--- src/rtl/alu_execute_stage.sv ---
`default_nettype none
// ============================================================================
// Module      : alu_execute_stage
// Description : Single-issue execute stage with an 8-entry register file.
//               Handles NOP/ADD/SUB/AND/OR/XOR/SLL in one cycle and MUL as an
//               iterative shift-add that takes WIDTH cycles.
// Revision    : 1.0 - initial release
// ============================================================================
module alu_execute_stage #(
    parameter int WIDTH = 8
) (
    input  logic             clk,
    input  logic             reset,
    input  logic             in_valid,
    output logic             in_ready,
    input  logic [2:0]       opcode,
    input  logic [2:0]       rs1,
    input  logic [2:0]       rs2,
    input  logic [2:0]       rd,
    input  logic             init_we,
    input  logic [2:0]       init_addr,
    input  logic [WIDTH-1:0] init_data,
    input  logic [2:0]       dbg_addr,
    output logic [WIDTH-1:0] dbg_data,
    output logic             out_valid,
    output logic [WIDTH-1:0] result,
    output logic [2:0]       result_rd,
    output logic             zero_flag,
    output logic             carry_flag
);

    localparam int              c_CW      = (WIDTH > 1) ? $clog2(WIDTH) : 1;
    localparam logic [c_CW-1:0] c_LAST    = c_CW'(WIDTH - 1);

    localparam logic [0:0]      c_ST_IDLE = 1'b0;
    localparam logic [0:0]      c_ST_MUL  = 1'b1;

    localparam logic [2:0]      c_OP_NOP  = 3'd0;
    localparam logic [2:0]      c_OP_ADD  = 3'd1;
    localparam logic [2:0]      c_OP_SUB  = 3'd2;
    localparam logic [2:0]      c_OP_AND  = 3'd3;
    localparam logic [2:0]      c_OP_OR   = 3'd4;
    localparam logic [2:0]      c_OP_XOR  = 3'd5;
    localparam logic [2:0]      c_OP_SLL  = 3'd6;
    localparam logic [2:0]      c_OP_MUL  = 3'd7;

    logic [WIDTH-1:0]   r_regs [8];
    logic [0:0]         r_state;
    logic [0:0]         w_state_next;

    logic [WIDTH-1:0]   w_a;
    logic [WIDTH-1:0]   w_b;
    logic               w_accept;
    logic [WIDTH:0]     w_sum;
    logic [2*WIDTH-1:0] w_shl;
    logic [WIDTH-1:0]   w_alu_res;
    logic               w_alu_carry;

    // Multiplier datapath: multiplicand shifts left, multiplier shifts right
    logic [2*WIDTH-1:0] r_mcand;
    logic [WIDTH-1:0]   r_mplier;
    logic [2*WIDTH-1:0] r_acc;
    logic [2*WIDTH-1:0] w_acc_next;
    logic [c_CW-1:0]    r_count;
    logic [2:0]         r_mul_rd;
    logic               w_mul_done;

    assign in_ready   = (r_state == c_ST_IDLE) && !reset;
    assign w_accept   = in_valid && in_ready;
    assign w_a        = r_regs[rs1];
    assign w_b        = r_regs[rs2];
    assign dbg_data   = r_regs[dbg_addr];

    assign w_sum      = {1'b0, w_a} + {1'b0, w_b};
    assign w_shl      = {{WIDTH{1'b0}}, w_a} << w_b[2:0];
    assign w_acc_next = r_acc + (r_mplier[0] ? r_mcand : '0);
    assign w_mul_done = (r_state == c_ST_MUL) && (r_count == c_LAST);

    // Single-cycle ALU result and carry for the op being accepted
    always_comb begin
        w_alu_res   = '0;
        w_alu_carry = 1'b0;
        case (opcode)
            c_OP_ADD: begin
                w_alu_res   = w_sum[WIDTH-1:0];
                w_alu_carry = w_sum[WIDTH];
            end
            c_OP_SUB: begin
                w_alu_res   = w_a - w_b;
                w_alu_carry = (w_a < w_b);
            end
            c_OP_AND: w_alu_res = w_a & w_b;
            c_OP_OR:  w_alu_res = w_a | w_b;
            c_OP_XOR: w_alu_res = w_a ^ w_b;
            c_OP_SLL: begin
                w_alu_res   = w_shl[WIDTH-1:0];
                w_alu_carry = |w_shl[2*WIDTH-1:WIDTH];
            end
            default: begin
                w_alu_res   = '0;
                w_alu_carry = 1'b0;
            end
        endcase
    end

    // Next-state: MUL accepted from IDLE enters MUL; last iteration returns
    always_comb begin
        w_state_next = r_state;
        case (r_state)
            c_ST_IDLE: if (w_accept && (opcode == c_OP_MUL)) w_state_next = c_ST_MUL;
            c_ST_MUL:  if (r_count == c_LAST)                w_state_next = c_ST_IDLE;
            default:   w_state_next = c_ST_IDLE;
        endcase
    end

    // State register
    always_ff @(posedge clk) begin
        if (reset) r_state <= c_ST_IDLE;
        else       r_state <= w_state_next;
    end

    // Register file, multiplier iteration and result/flag outputs
    always_ff @(posedge clk) begin
        if (reset) begin
            for (int i = 0; i < 8; i++) r_regs[i] <= '0;
            out_valid  <= 1'b0;
            result     <= '0;
            result_rd  <= '0;
            zero_flag  <= 1'b0;
            carry_flag <= 1'b0;
            r_mcand    <= '0;
            r_mplier   <= '0;
            r_acc      <= '0;
            r_count    <= '0;
            r_mul_rd   <= '0;
        end else begin
            out_valid <= 1'b0;
            // Preload first so a same-index ALU writeback below overrides it
            if (init_we && in_ready) r_regs[init_addr] <= init_data;
            if (w_accept) begin
                if (opcode == c_OP_MUL) begin
                    r_mcand  <= {{WIDTH{1'b0}}, w_a};
                    r_mplier <= w_b;
                    r_mul_rd <= rd;
                    r_acc    <= '0;
                    r_count  <= '0;
                end else if (opcode != c_OP_NOP) begin
                    r_regs[rd] <= w_alu_res;
                    result     <= w_alu_res;
                    result_rd  <= rd;
                    zero_flag  <= (w_alu_res == '0);
                    carry_flag <= w_alu_carry;
                    out_valid  <= 1'b1;
                end
            end
            if (r_state == c_ST_MUL) begin
                r_acc    <= w_acc_next;
                r_mcand  <= r_mcand << 1;
                r_mplier <= r_mplier >> 1;
                r_count  <= r_count + c_CW'(1);
                if (w_mul_done) begin
                    r_regs[r_mul_rd] <= w_acc_next[WIDTH-1:0];
                    result           <= w_acc_next[WIDTH-1:0];
                    result_rd        <= r_mul_rd;
                    zero_flag        <= (w_acc_next[WIDTH-1:0] == '0);
                    carry_flag       <= |w_acc_next[2*WIDTH-1:WIDTH];
                    out_valid        <= 1'b1;
                end
            end
        end
    end

endmodule
`default_nettype wire

--- config.mk ---
export PLATFORM = ihp-sg13g2
export DESIGN_NAME = alu_execute_stage
export DESIGN_NICKNAME = d
export VERILOG_FILES = /design/src/rtl/alu_execute_stage.sv
export SDC_FILE = /design/constraint.sdc
export NUM_CORES = 1
export LEC_CHECK = 0
export BUFFER_PORTS_ARGS = -buffer_cell sg13g2_buf_1
export CAP_MARGIN = 30
export CORE_ASPECT_RATIO = 2
export CORE_MARGIN = 30
export CORE_UTILIZATION = 60
export DETAILED_ROUTE_END_ITERATION = 6
export PLACE_DENSITY = 0.79
export SKIP_LAST_GASP = 1
export SYNTH_ARGS = -nofsm -noshare
export SYNTH_HDL_FRONTEND = slang
export SYNTH_SLANG_ARGS = --single-unit
export TNS_END_PERCENT = 100
--- constraint.sdc ---
create_clock -name clk -period 3.19 [get_ports clk]
set_input_delay 0.957 -clock clk [delete_from_list [all_inputs] [get_ports clk]]
set_output_delay 0.957 -clock clk [all_outputs]
set_load 0.05 [all_outputs]
==> results.toml <==
[logic_synthesis]
synth.distinct_cells = 40
synth.top_cell.area_share_pct = 32.3
synth_area_um2 = 19000
synthFlopType = "dfrbpq_1"
synth_seq_area_share_pct = 32.3
yosys_warnings = 1
yosys_register_bits = 125
synth.area.top_cells = "dfrbpq_1 32%, mux4_1 10%, o21ai_1 6.7%"
netlist.top_cell.by_area = "dfrbpq_1"
avgSynthCellArea_um2 = 14.6
synth.most_common_cell = "o21ai_1"
postSynthCellCount = 1298
synth_common_cells = "139 x o21ai_1, 125 x dfrbpq_1, 123 x nand2_1, 114 x nor2_1, 108 x a21oi_1"

[critical_path]
critPathKind = "in2reg"
timing.rr.start = "r_acc[8]$_SDFFE_PP0P_"
r2r_cells = 13
cp-start-kind = "primary input"
startpoint = "rs2[0]"
worstPathArrival_ns = 3.18
end_kind = "register"
rrSetupSlack_ns = 0.70
cp.required_ns = 3.43
r2r-end = "carry_flag$_SDFF_PP0_"
critPathMaxFanout = 5

[floorplanning]
ios = 53
initial_utilization_pct = 60.7
die_area_um2 = 57800
rows = 66
nWellTaps = 0
die_w_um = 186
core_um2 = 31300
die_h_um = 311

[pwr]
seqPwrFrac_pct = 45.9
leakage_nw = 707
combinationalPowerShare_pct = 9.8
clkPwrFrac_pct = 44.3
irDropWorstVdd_mv = 4.01
powerDensity_nw_per_um2 = 220
p_int_mw = 3.86
power_mw = 4.78
p_sw_share_pct = 19.2
switchingPower_uw = 920

[sta]
fmax_ghz = 0.339
worst_pin_slew_ns = 0.512
fin_crit_ns = 2.95
period_share_pct = 92.4
setup_ws_ns = 0.244
relSlewSlack_pct = 79.6
fin_skew_ns = 0.00790
rsz0062_at_grt = "false"
setup_tns_ns = 0
drv_fanout = 1
hold_violations = 0
final-max-slew-violation-count = 0
whs_ns = 0.316
setup_viol = 0

[finish]
utilization_pct = 69.5
antennaDiodeCount = 0
areaGrowthSynthToFinish_pct = 14.6
fill_cells = 1570
design_area_um2 = 21700
drive_gt1_share_pct = 6.40
nets = 1575
final_cells = 1546

[clocking]
cts_sinks = 125
htreeDepth = 5
cts_made_buffers = 49
clk_latency_ns = 0.37
cts_resized = 0
cts_tree = "done"
cts_root_buf = "buf_8"
hold_buffers = 0
path_clk_slew_ns = 0.03
postCtsSetupBuffers = 0
clock_path_buffers = 3

[drt]
drt_iter0_drc = 1014
vias = 11002
viasPerCell = 7.12
wl_per_cell_um = 31.1
wl_mm = 48.1
drc = 0
drt-pass1-iter-count = 7
ant_nets = 0

[global_routing]
grt_overflow = 0
grt_max_degree = 17
grt_usage_pct = 11.0
grt_pass1_vias = 9782
grt_antenna_before_repair = 0
grt_pass1_wl_mm = 71.5

[placement]
dp_cells = 1494
dp_slack_ns = -0.0667
io_buffers = 52
dpl_cell_area_um2 = 20200
gp_congestion = 0.539
hpwlAfterDp_mm = 37.9

[status]
outcome = "finished, violations left"
violations = "fanout limit"

[flow_run]
drv_cap = 0

[min_path]
hold_depth = 2
hp-class = "reg2reg"
worstHoldEndpoint = "r_mplier[7]$_SDFFE_PP0P_"
hold_start = "r_mplier[7]$_SDFFE_PP0P_"
power by group through the flow:
stage / Clock [mW] / Combinational (mW) / Sequential [mW]
after floorplan: 0 / 0.335 / 2.21
after global routing: 2.20 / 0.500 / 2.20
after CTS: 2.12 / 0.459 / 2.20
final: 2.12 / 0.470 / 2.20
after global placement: 0 / 0.451 / 2.21
after detailed placement: 0 / 0.456 / 2.21
flip-flops by register name (all words and copies together) (netlist names):
register	flops
r_regs	64
r_acc	16
r_mcand	16
r_mplier	8
result	8
r_count	3
r_mul_rd	3
result_rd	3
carry_flag	1
out_valid	1
r_state	1
zero_flag	1
cell type report:
type,instances,area [um2],share of cell area [%]
clock buffer,49,1500,6.92
clock inverter,3,16.3,0.0751
inverter,37,209,0.960
multi-input combinational,990,11200,51.4
sequential,125,6120,28.2
tie,125,907,4.17
timing repair buffer,217,1790,8.25
metal layers:
layer   wire [um]  vias up  track usage, %
Metal1          -     5138               -
Metal2      25300     5030            31.4
Metal3      15400      824            12.1
Metal4       7380       10            2.91
Metal5         53        -               0
cell usage in the layout (no fill, tap or decap), types with 3 or more instances in the layout:
master,n
and2_1,25
or2_1,11
buf_1,184
nand4_1,21
nand2b_1,33
nor2_1,114
nand3b_1,11
a221oi_1,26
buf_8,42
nor4_1,5
o21ai_1,139
buf_2,19
mux4_1,51
buf_4,5
a21o_1,12
a21oi_1,108
nand2_1,123
buf_16,16
mux2_1,54
xnor2_1,23
inv_2,4
tiehi,125
a22oi_1,47
nand3_1,92
and3_1,6
xor2_1,12
or2_2,3
nor2b_1,46
inv_1,36
nor3_1,13
dfrbpq_1,125
critical path: stages:
cell      delay [ns]
buf_1           0.21
mux4_1          0.31
mux2_1          0.18
nor2b_1         0.11
o21ai_1         0.30
a221oi_1        0.18
nor3_1          0.16
a21oi_2         0.07
mux2_1          0.15
nand4_1         0.09
buf_2           0.13
nor2_1          0.11
nand4_1         0.15
o21ai_1         0.06
cell families after synthesis:
family,Yosys count,share of synthesized area (%)
and+or+nand+nor,515,23.3
AOI/OAI and AO/OA,334,17.5
buffers and inverters,182,8.69
DFF,125,32.3
muxes,106,15.5
xor gates and xnor gates,35,2.68
other,1,0.0383
how the worst max path moves through the flow:
stage                           end  slack, ns  cells after the start
6_report       zero_flag$_SDFF_PP0_       0.24                     14
5_1_grt        zero_flag$_SDFF_PP0_       0.17                     14
4_1_cts                 dbg_data[1]       0.27                      5
3_5_place_dp   zero_flag$_SDFF_PP0_      -0.07                     14
3_3_place_gp   zero_flag$_SDFF_PP0_      -0.02                     14
2_1_floorplan           dbg_data[0]       0.10                      4
(Power assumes the default switching activity.)
